==> src/rtl/des_moore.sv <==
// Serial-bit Moore sequence detector: the state is the matched-prefix length k,
// and y is high while k equals the full pattern length.
module des_moore #(
    parameter int                     PATTERN_LEN = 4,
    parameter logic [PATTERN_LEN-1:0] PATTERN     = 4'b1001,
    parameter bit                     OVERLAP     = 1'b1
) (
    output logic y,
    input  logic in,
    input  logic rst,
    input  logic clk
);

    localparam int              SW    = $clog2(PATTERN_LEN + 1);
    localparam int              NENC  = 2 ** SW;
    localparam logic [SW-1:0]   K_MAX = SW'(PATTERN_LEN);

    // Bit i of the pattern in arrival order (i = 0 is received first).
    function automatic logic pat_bit(input int i);
        logic [PATTERN_LEN-1:0] t;
        t = PATTERN >> (PATTERN_LEN - 1 - i);
        return t[0];
    endfunction

    // Longest pattern prefix that is a suffix of (first k pattern bits, b).
    // A length of k+1 is the plain "bit matched" advance.
    function automatic int next_k(input int k, input logic b);
        int   best;
        int   j;
        logic ok;
        logic sb;
        if (k == PATTERN_LEN && !OVERLAP)
            return (b == pat_bit(0)) ? 1 : 0;
        best = 0;
        for (int len = 1; len <= PATTERN_LEN; len++) begin
            if (len <= k + 1) begin
                ok = 1'b1;
                for (int i = 0; i < len; i++) begin
                    j = k + 1 - len + i;
                    if (j == k)
                        sb = b;
                    else
                        sb = pat_bit(j);
                    if (sb != pat_bit(i))
                        ok = 1'b0;
                end
                if (ok)
                    best = len;
            end
        end
        return best;
    endfunction

    logic [SW-1:0] state;
    logic [SW-1:0] state_nxt;
    logic [SW-1:0] nxt_one  [NENC];
    logic [SW-1:0] nxt_zero [NENC];

    // Transition table resolved at elaboration; unused encodings fall back to S0.
    for (genvar k = 0; k < NENC; k++) begin : g_nxt
        if (k <= PATTERN_LEN) begin : g_used
            assign nxt_one[k]  = SW'(next_k(k, 1'b1));
            assign nxt_zero[k] = SW'(next_k(k, 1'b0));
        end else begin : g_unused
            assign nxt_one[k]  = '0;
            assign nxt_zero[k] = '0;
        end
    end

    always_ff @(posedge clk) begin
        if (rst)
            state <= '0;
        else
            state <= state_nxt;
    end

    // A non-1 input (including X/Z in simulation) takes the 0 branch.
    always_comb begin
        state_nxt = '0;
        if (in)
            state_nxt = nxt_one[state];
        else
            state_nxt = nxt_zero[state];
    end

    always_comb begin
        y = 1'b0;
        y = (state == K_MAX);
    end

endmodule

==> config.mk <==
export PLATFORM = asap7
export DESIGN_NAME = des_moore
export DESIGN_NICKNAME = d
export VERILOG_FILES = /design/src/rtl/des_moore.sv
export SDC_FILE = /design/constraint.sdc
export NUM_CORES = 1
export LEC_CHECK = 0
export BUFFER_PORTS_ARGS = -buffer_cell BUFx2_ASAP7_75t_R
export CORE_AREA = 0.8 0.8 4.9 5.1
export CORNER = TC
export CTS_CLUSTER_SIZE = 40
export DETAILED_ROUTE_END_ITERATION = 7
export DIE_AREA = 0 0 5.7 5.9
export GPL_TIMING_DRIVEN = 0
export SETUP_SLACK_MARGIN = 15.0
export SYNTH_ARGS = -nofsm -noshare
export SYNTH_HDL_FRONTEND = slang
export SYNTH_SLANG_ARGS = --single-unit
==> constraint.sdc <==
# times in ps, capacitances in fF
create_clock -name clk -period 152 [get_ports clk]
set_input_delay 22.8 -clock clk [delete_from_list [all_inputs] [get_ports clk]]
set_output_delay 22.8 -clock clk [all_outputs]
set_load 2 [all_outputs]
==> results.ini, run 1 <==
[critical_path]
critPathKind = flop to flop
end_kind = flop
cp.required_ps = 180
r2r_cells = 4
critPathArrivalTime_ps = 192
critPathMaxFanout = 5
cp-start-kind = flop

[pwr]
power_frac_comb_pct = 15.3
ir_drop_mv = 4.11
seqPwrFrac_pct = 34.5
clockPowerShare_pct = 50.2
leakage_uw = 0.00297
swShare_pct = 23.0
p_switching_uw = 17.6
internal_power_uw = 58.9
p_per_area_mw_per_mm2 = 19900

[detailed_routing]
drc = 0
vias_per_cell = 3.23
firstDrtPassIters = 2
vias = 184
wl_um = 37
wire_per_inst_um = 0.649
ant_nets = 0
drt-initial-drc-count = 8

[clock_network]
clockBufferDepth = 2
h-tree-depth = 1
cts_tree = done
path_clk_slew_ps = 10
numCtsBuffers = 3
clock_latency_ps = 34
clock-sinks = 3
clk_root_buffer_cell = BUFx2
holdBufCountCts = 0

[grt]
grt_pass1_wl_um = 69
grt_pass1_vias = 203
grt_max_degree = 6
track_usage_pct = 1.84
grt-ovfl-total = 0

[yosys]
synthAdderAreaFrac_pct = 0
ys_warn_count = 1
yosysUniqueCellTypes = 10
synth_seq_area_share_pct = 41.4
synth_comb_area_leader = simple AND/OR/NAND/NOR gates
synth-simple-area-share_pct = 22.1
yosysTopAreaCell = DFFHQNx1
synth-seq-cells = 3
synth_compound_area_share_pct = 20.7
yosys.area.top_type_share_pct = 41.4
syn_avg_cell_area_um2 = 0.124
synth_area_um2 = 2.11
syn_nets = 20
syn_inst = 17
synthTopCellsByArea = DFFHQNx1 41%, AND2x2 8.3%, AO21x1 8.3%
synthXorXnorAreaFrac_pct = 7.59

[timing]
tightest_slew_ps = 24.7
max_freq_ghz = 6.10
slew_headroom_pct = 92.3
worst_slack_ps = -12.1
finClkSkew_ps = 1.58
slew_violations = 0
tns_ps = -24.1
finalCritPeriodShare_pct = 108
rsz0062_at_grt = yes
finalHoldViolCount = 0
period_needed_ps = 164
setup_viol = 2

[final_layout]
top_regs = state: 3 flops
final_common_cell = BUFx2
nNetsFinal = 31
insertedDiodeCount = 0
final_cell_mix = 6 x BUFx2, 4 x BUFx3, 3 x INVx1, 3 x DFFHQNx1, 2 x AO21x1
drive_gt1_share_pct = 59.3
regMostFlops = state
largest_reg_flops = 3
syn_to_final_growth_pct = 82.1
nFillCells = 83
stdcell_area_um2 = 3.85

[die]
initial_utilization_pct = 12.9
dieArea_um2 = 33.6
die_y_um = 5.90
core-area_um2 = 16.4
core.rowCount = 15
die_w_um = 5.70
ios = 4

[place]
numPortBuffers = 3
gp_congestion = 0.458
dpl-instance-area_um2 = 3.21
hpwl_um = 26.3

[worst_hold_path]
min_path_type = input port to flop
min_delay_path_depth = 2

[run_status]
violations = negative setup slack
status = finished with violations

[run]
maxCapViolations = 0

cell families (layout without fill, tap and decap cells):
family,count (synthesis),in the layout
AOI/OAI and AO/OA,4,4
buffers and inverters,4,14
and+or+nand+nor,5,5
DFF,3,3
xor gates and xnor gates,1,1
per-stage QoR:
step | worst slack, ps | power (uW) | hold slack, ps | std cells | utilization (%)
after floorplan | -2.81 | 33.6 | 34.2 | 17 | -
after global placement | -6.95 | 35.6 | 57.1 | 50 | 19.6
after detailed placement | -7.20 | 35.7 | 57.7 | 50 | 19.6
after CTS | -12.1 | 77.1 | 22.3 | 57 | 23.5
after global routing | -17.0 | 79.4 | 23.3 | 57 | 23.5
final | -12.1 | 76.5 | 22.6 | 57 | 23.5
critical path, stage by stage, from the launching register on:
cell,delay [ps]
DFFHQNx1,52
BUFx3,28
AND2x4,20
AO21x1,20
AO33x2,37
layer usage:
layer  part of all wire (%)  vias to the layer above  wire, um  global-route usage (%)
M3                       51                        9        19                    3.25
M5                        0                        0         0                   0.394
M6                        0                        0         0                       0
M7                        0                        -         0                       0
M2                       35                       95        13                    2.90
M4                       11                        2         4                    2.59
M1                        -                       78         -                       -
final cells by class:
cell class                 instances  area [um2]  share of cell area [%]
multi-input combinational         10        1.12                    29.2
tap                               30       0.875                    22.7
clock buffer                       4       0.292                    7.58
inverter                           4       0.190                    4.92
timing repair buffer               6       0.496                    12.9
sequential                         3       0.875                    22.7
final timing paths:
| path | from | to | slack [ps] |
|---|---|---|---|
| worst max-delay path | state[1]$_SDFF_PP0_ | state[0]$_SDFF_PP0_ | -12 |
| worst min-delay path | in | state[2]$_SDFF_PP0_ | 23 |
| worst max register to register | state[1]$_SDFF_PP0_ | state[0]$_SDFF_PP0_ | -12 |
| worst min register to register | state[2]$_SDFF_PP0_ | state[2]$_SDFF_PP0_ | 86 |
power by group through the flow:
stage | Combinational (uW) | Clock [uW] | Sequential, uW
final | 11.7 | 38.4 | 26.4
after detailed placement | 7.72 | 0 | 28.0
after global placement | 7.65 | 0 | 28.0
after global routing | 12.4 | 40.6 | 26.5
after CTS | 11.7 | 39.0 | 26.4
after floorplan | 5.93 | 0 | 27.7
cell usage after synthesis, drive strengths merged:
cell / number
AND2: 2
AND3: 1
AND5: 1
AO21: 2
AO33: 1
DFFHQN: 3
INV: 4
NOR2: 1
OA211: 1
XOR2: 1
timing repair:
item                       CTS  global route
setup buffers                3             0
gates resized for setup      3             0
pin swaps                    1             0
setup endpoints to repair    4             4
No activity file was read; power rests on OpenSTA's default activity.
==> run 2, diff against run 1 <==
- CTS_BUF_LIST: default -> BUFx4_ASAP7_75t_R BUFx8_ASAP7_75t_R BUFx16f_ASAP7_75t_R
==> results.ini, run 2 (same netlist as run 1, synthesis figures left out) <==
[place]
hpwl_um = 26.3
dp_cells = 50
numPortBuffers = 3
dpl_worst_slack_ps = -7.20
gp_congestion = 0.458

[timing]
finalHoldViolCount = 0
finClkSkew_ps = 0.879
finalCritPeriodShare_pct = 115
worst_slack_ps = -22.2
period_needed_ps = 174
slew_headroom_pct = 92.3
setup_viol = 2
max_freq_ghz = 5.74
slew_violations = 0
holdWs_ps = 12.6
tns_ps = -33.3
tightest_slew_ps = 24.7
rsz0062_at_grt = yes

[clock_network]
clock_latency_ps = 44
h-tree-depth = 1
clockBufferDepth = 2
clock-sinks = 3
path_clk_slew_ps = 10
clk_root_buffer_cell = BUFx4
cts_tree = done
numCtsBuffers = 3
holdBufCountCts = 0

[pwr]
p_per_area_mw_per_mm2 = 24400
power_frac_comb_pct = 12.1
leakage_uw = 0.00318
clockPowerShare_pct = 60.6
swShare_pct = 18.2
internal_power_uw = 79.0
seqPwrFrac_pct = 27.3
p_switching_uw = 17.5
ir_drop_mv = 5.65

[die]
core-area_um2 = 16.4
ios = 4
initial_utilization_pct = 12.9
dieArea_um2 = 33.6
core.rowCount = 15
die_w_um = 5.70
die_y_um = 5.90

[grt]
track_usage_pct = 1.84
grt-ovfl-total = 0
grt_max_degree = 6
grt_pass1_wl_um = 69
grt_pass1_vias = 203

[final_layout]
drive_gt1_share_pct = 59.3
regArea_um2 = 0.875
nFillCells = 83
regMostFlops = state
insertedDiodeCount = 0
final_cell_mix = 4 x BUFx4, 4 x BUFx3, 3 x INVx1, 3 x DFFHQNx1
largest_reg_flops = 3
syn_to_final_growth_pct = 87.6
multi_input_area_um2 = 1.12
top_regs = state: 3 flops
stdcell_count = 57
nNetsFinal = 31

[critical_path]
end_kind = primary output
cp-start-kind = flop
cp.required_ps = 129
critPathArrivalTime_ps = 151
critPathMaxFanout = 2
critPathKind = flop to primary output

[detailed_routing]
wl_um = 37
drt-initial-drc-count = 8
firstDrtPassIters = 4
vias_per_cell = 3.18
vias = 181
drc = 0
wire_per_inst_um = 0.649
ant_nets = 0

[worst_hold_path]
min_path_type = input port to flop

[run_status]
status = finished with violations
violations = negative setup slack

[run]
maxCapViolations = 0

==> run 2: metrics by stage <==
| stage | area, um2 | power (uW) | util (%) |
|---|---|---|---|
| floorplan | 2.11 | 33.6 | - |
| finish | 3.97 | 96.6 | 24.2 |
| global route | 3.97 | 99.7 | 24.2 |
| detailed placement | 3.21 | 35.7 | 19.6 |
| global placement | 3.21 | 35.6 | 19.6 |
| CTS | 3.97 | 97.3 | 24.2 |
==> run 2: metal layers <==
metal / vias to the layer above / routed length, um / track usage (%)
M1: 78 / - / -
M2: 93 / 14 / 2.90
M3: 8 / 20 / 3.25
M4: 2 / 3 / 2.59
M5: 0 / 0 / 0.394
M6: 0 / 0 / 0
M7: - / 0 / 0
==> run 2: critical path, stage by stage (launching register included) <==
cell,delay (ps)
DFFHQNx1,52
INVx1,12
AND3x1,25
BUFx3,19
==> run 2: what timing repair did <==
item	CTS	global route
pin swaps	1	0
gates resized for setup	3	0
setup buffers	3	0
setup endpoints to repair	4	4
==> run 2: layout make-up <==
class | count | area share [%]
well taps | 30 | 22.1
repair buffers | 6 | 12.5
multi-input cells | 10 | 28.3
inverters | 4 | 4.78
flip-flops and latches | 3 | 22.1
clock buffers | 4 | 10.3
==> run 2: power groups by stage <==
stage / Sequential (uW) / Clock, uW / Combinational (uW)
floorplan: 27.7 / 0 / 5.93
global placement: 28.0 / 0 / 7.65
detailed placement: 28.0 / 0 / 7.72
CTS: 26.3 / 59.3 / 11.7
global route: 26.4 / 60.9 / 12.4
finish: 26.3 / 58.6 / 11.7
==> run 2: final timing paths <==
check / start / end / slack (ps) / cells past startpoint
setup / recovery: state[2]$_SDFF_PP0_ / y / -22 / 3
hold / removal: in / state[2]$_SDFF_PP0_ / 13 / 2
hold reg to reg: state[2]$_SDFF_PP0_ / state[2]$_SDFF_PP0_ / 86 / 2
setup reg to reg: state[1]$_SDFF_PP0_ / state[0]$_SDFF_PP0_ / -11 / 4
==> run 3, diff against run 2 <==
- ABC_AREA: default -> 1
==> results.ini, run 3 <==
[grt]
grt_max_degree = 6
grt_pass1_vias = 192
use_m4_pct = 1.23
grt_busiest_layer = M2
grt_pass1_wl_um = 65
track_usage_pct = 1.73
use_m3_pct = 2.47
grt-ovfl-total = 0
use_m2_pct = 3.11

[timing]
period_needed_ps = 180
worst_slack_ps = -28.0
setup_viol = 1
tightest_slew_ps = 27.2
finClkSkew_ps = 0.621
slew_headroom_pct = 91.5
holdWs_ps = 4.26
finalHoldViolCount = 0
rsz0062_at_grt = yes
max_freq_ghz = 5.56
slew_violations = 0
finalCritPeriodShare_pct = 118

[detailed_routing]
wire_per_inst_um = 0.614
firstDrtPassIters = 1
vias_per_cell = 3.05
drt-initial-drc-count = 0
drc = 0
wl_um = 35
ant_nets = 0
vias = 174

[die]
core.rowCount = 15
die_y_um = 5.90
initial_utilization_pct = 13.8
core-area_um2 = 16.4
ios = 4
dieArea_um2 = 33.6
die_w_um = 5.70

[worst_hold_path]
min_path_type = input port to flop

[run_status]
status = finished with violations
violations = negative setup slack

[yosys]
synthFlopType = DFFHQNx1
synthArstFlopShare_pct = 0
synth-seq-cells = 3
synth_top_cells_by_count = 3 x DFFHQNx1, 2 x AND3x1, 2 x INVx1, 2 x NOR2x1, 2 x OAI21x1
ys_warn_count = 1
syn_inst = 16
syn_nets = 19
yosys.area.top_type_share_pct = 38.7
syn_avg_cell_area_um2 = 0.141
synth_most_common_cell = DFFHQNx1
synth_area_um2 = 2.26
synthTopCellsByArea = DFFHQNx1 39%, OAI21x1 10%, AND3x1 7.7%
synth_seq_area_share_pct = 38.7
yosysUniqueCellTypes = 10
yosysTopAreaCell = DFFHQNx1

[pwr]
ir_drop_mv = 1.58
leakage_uw = 0.00318
p_per_area_mw_per_mm2 = 22500
power.total_uw = 92.7

[place]
numPortBuffers = 3
gp_congestion = 0.458
hpwl_um = 25

[clock_network]
numCtsBuffers = 3
clock-sinks = 3
h-tree-depth = 1
cts_tree = done
clk_root_buffer_cell = BUFx4
clock_latency_ps = 44
path_clk_slew_ps = 10
clockBufferDepth = 2

[final_layout]
nFillCells = 92
syn_to_final_growth_pct = 81.9
top_regs = state: 3 flops
largest_reg_flops = 3
regArea_um2 = 0.875
insertedDiodeCount = 0
multi_input_area_um2 = 1.15
regMostFlops = state
final_cell_mix = 4 x BUFx4, 4 x BUFx3, 3 x BUFx2, 3 x DFFHQNx1
nNetsFinal = 31
drive_gt1_share_pct = 48.1
fin_util_pct = 25.1

[run]
maxCapViolations = 0

[critical_path]
critPathArrivalTime_ps = 157
cp-start-kind = flop
critPathKind = flop to primary output
cp.required_ps = 129
critPathMaxFanout = 2
end_kind = primary output

[run 3: critical path, cell delays in order, from the launching register on]
cell and delay [ps]:
DFFHQNx1 52, BUFx6f 19, AND3x1 23, BUFx3 19
[run 3: metal layers]
layer,share of wire (%),up-vias,wire length (um)
M1,-,76,-
M2,37,86,13
M3,43,7,15
M4,8.6,5,3
M5,5.7,0,2
M6,0,0,0
M7,0,-,0
[run 3: worst paths after layout]
path                                           from                   to  slack (ps)  cells past startpoint
worst max-delay path            state[0]$_SDFF_PP0_                    y         -28                      3
worst min-delay path                             in  state[2]$_SDFF_PP0_           4                      2
worst max register to register  state[0]$_SDFF_PP0_  state[2]$_SDFF_PP0_           3                      4
worst min register to register  state[1]$_SDFF_PP0_  state[0]$_SDFF_PP0_          80                      2
[run 3: timing repair]
action                                 4_1_cts  5_1_grt
pin swaps                                    3        1
hold buffers                                 1        0
resized for setup                            1        0
setup buffers                                3        0
endpoints found under the hold margin        1        0
cloned                                       0        0
setup endpoints to repair                    1        4
[run 3: power breakdown]
part / total [uW] / switching [uW] / internal (uW)
clock network: 58.3 / 11.9 / 46.4
logic: 9.31 / 4.54 / 4.76
registers: 25.0 / 0.462 / 24.6
[run 3: cell families after synthesis]
family | synth area share (%)
buffers and inverters | 10.3
AND/OR/NAND/NOR | 27.7
AO/OA/AOI/OAI | 23.2
flip-flops | 38.7
[run 3: layout make-up]
| cell class | count | area share, % |
|---|---|---|
| Multi-Input combinational cell | 10 | 28.0 |
| Sequential cell | 3 | 21.3 |
| Tap cell | 30 | 21.3 |
| Timing Repair Buffer | 7 | 13.8 |
| Clock buffer | 4 | 9.93 |
| Buffer | 1 | 3.55 |
| Inverter | 2 | 2.13 |
[run 3: stage by stage]
step / instance area (um2) / worst slack, ps / setup TNS, ps / instances
after global routing: 4.11 / -31.9 / -32.5 / 57
after floorplan: 2.26 / 17.7 / 0 / 16
final: 4.11 / -28.0 / -28.0 / 57
after CTS: 4.11 / -28.9 / -28.9 / 57
after global placement: 3.35 / -0.236 / -0.236 / 49
after detailed placement: 3.35 / -0.304 / -0.304 / 49
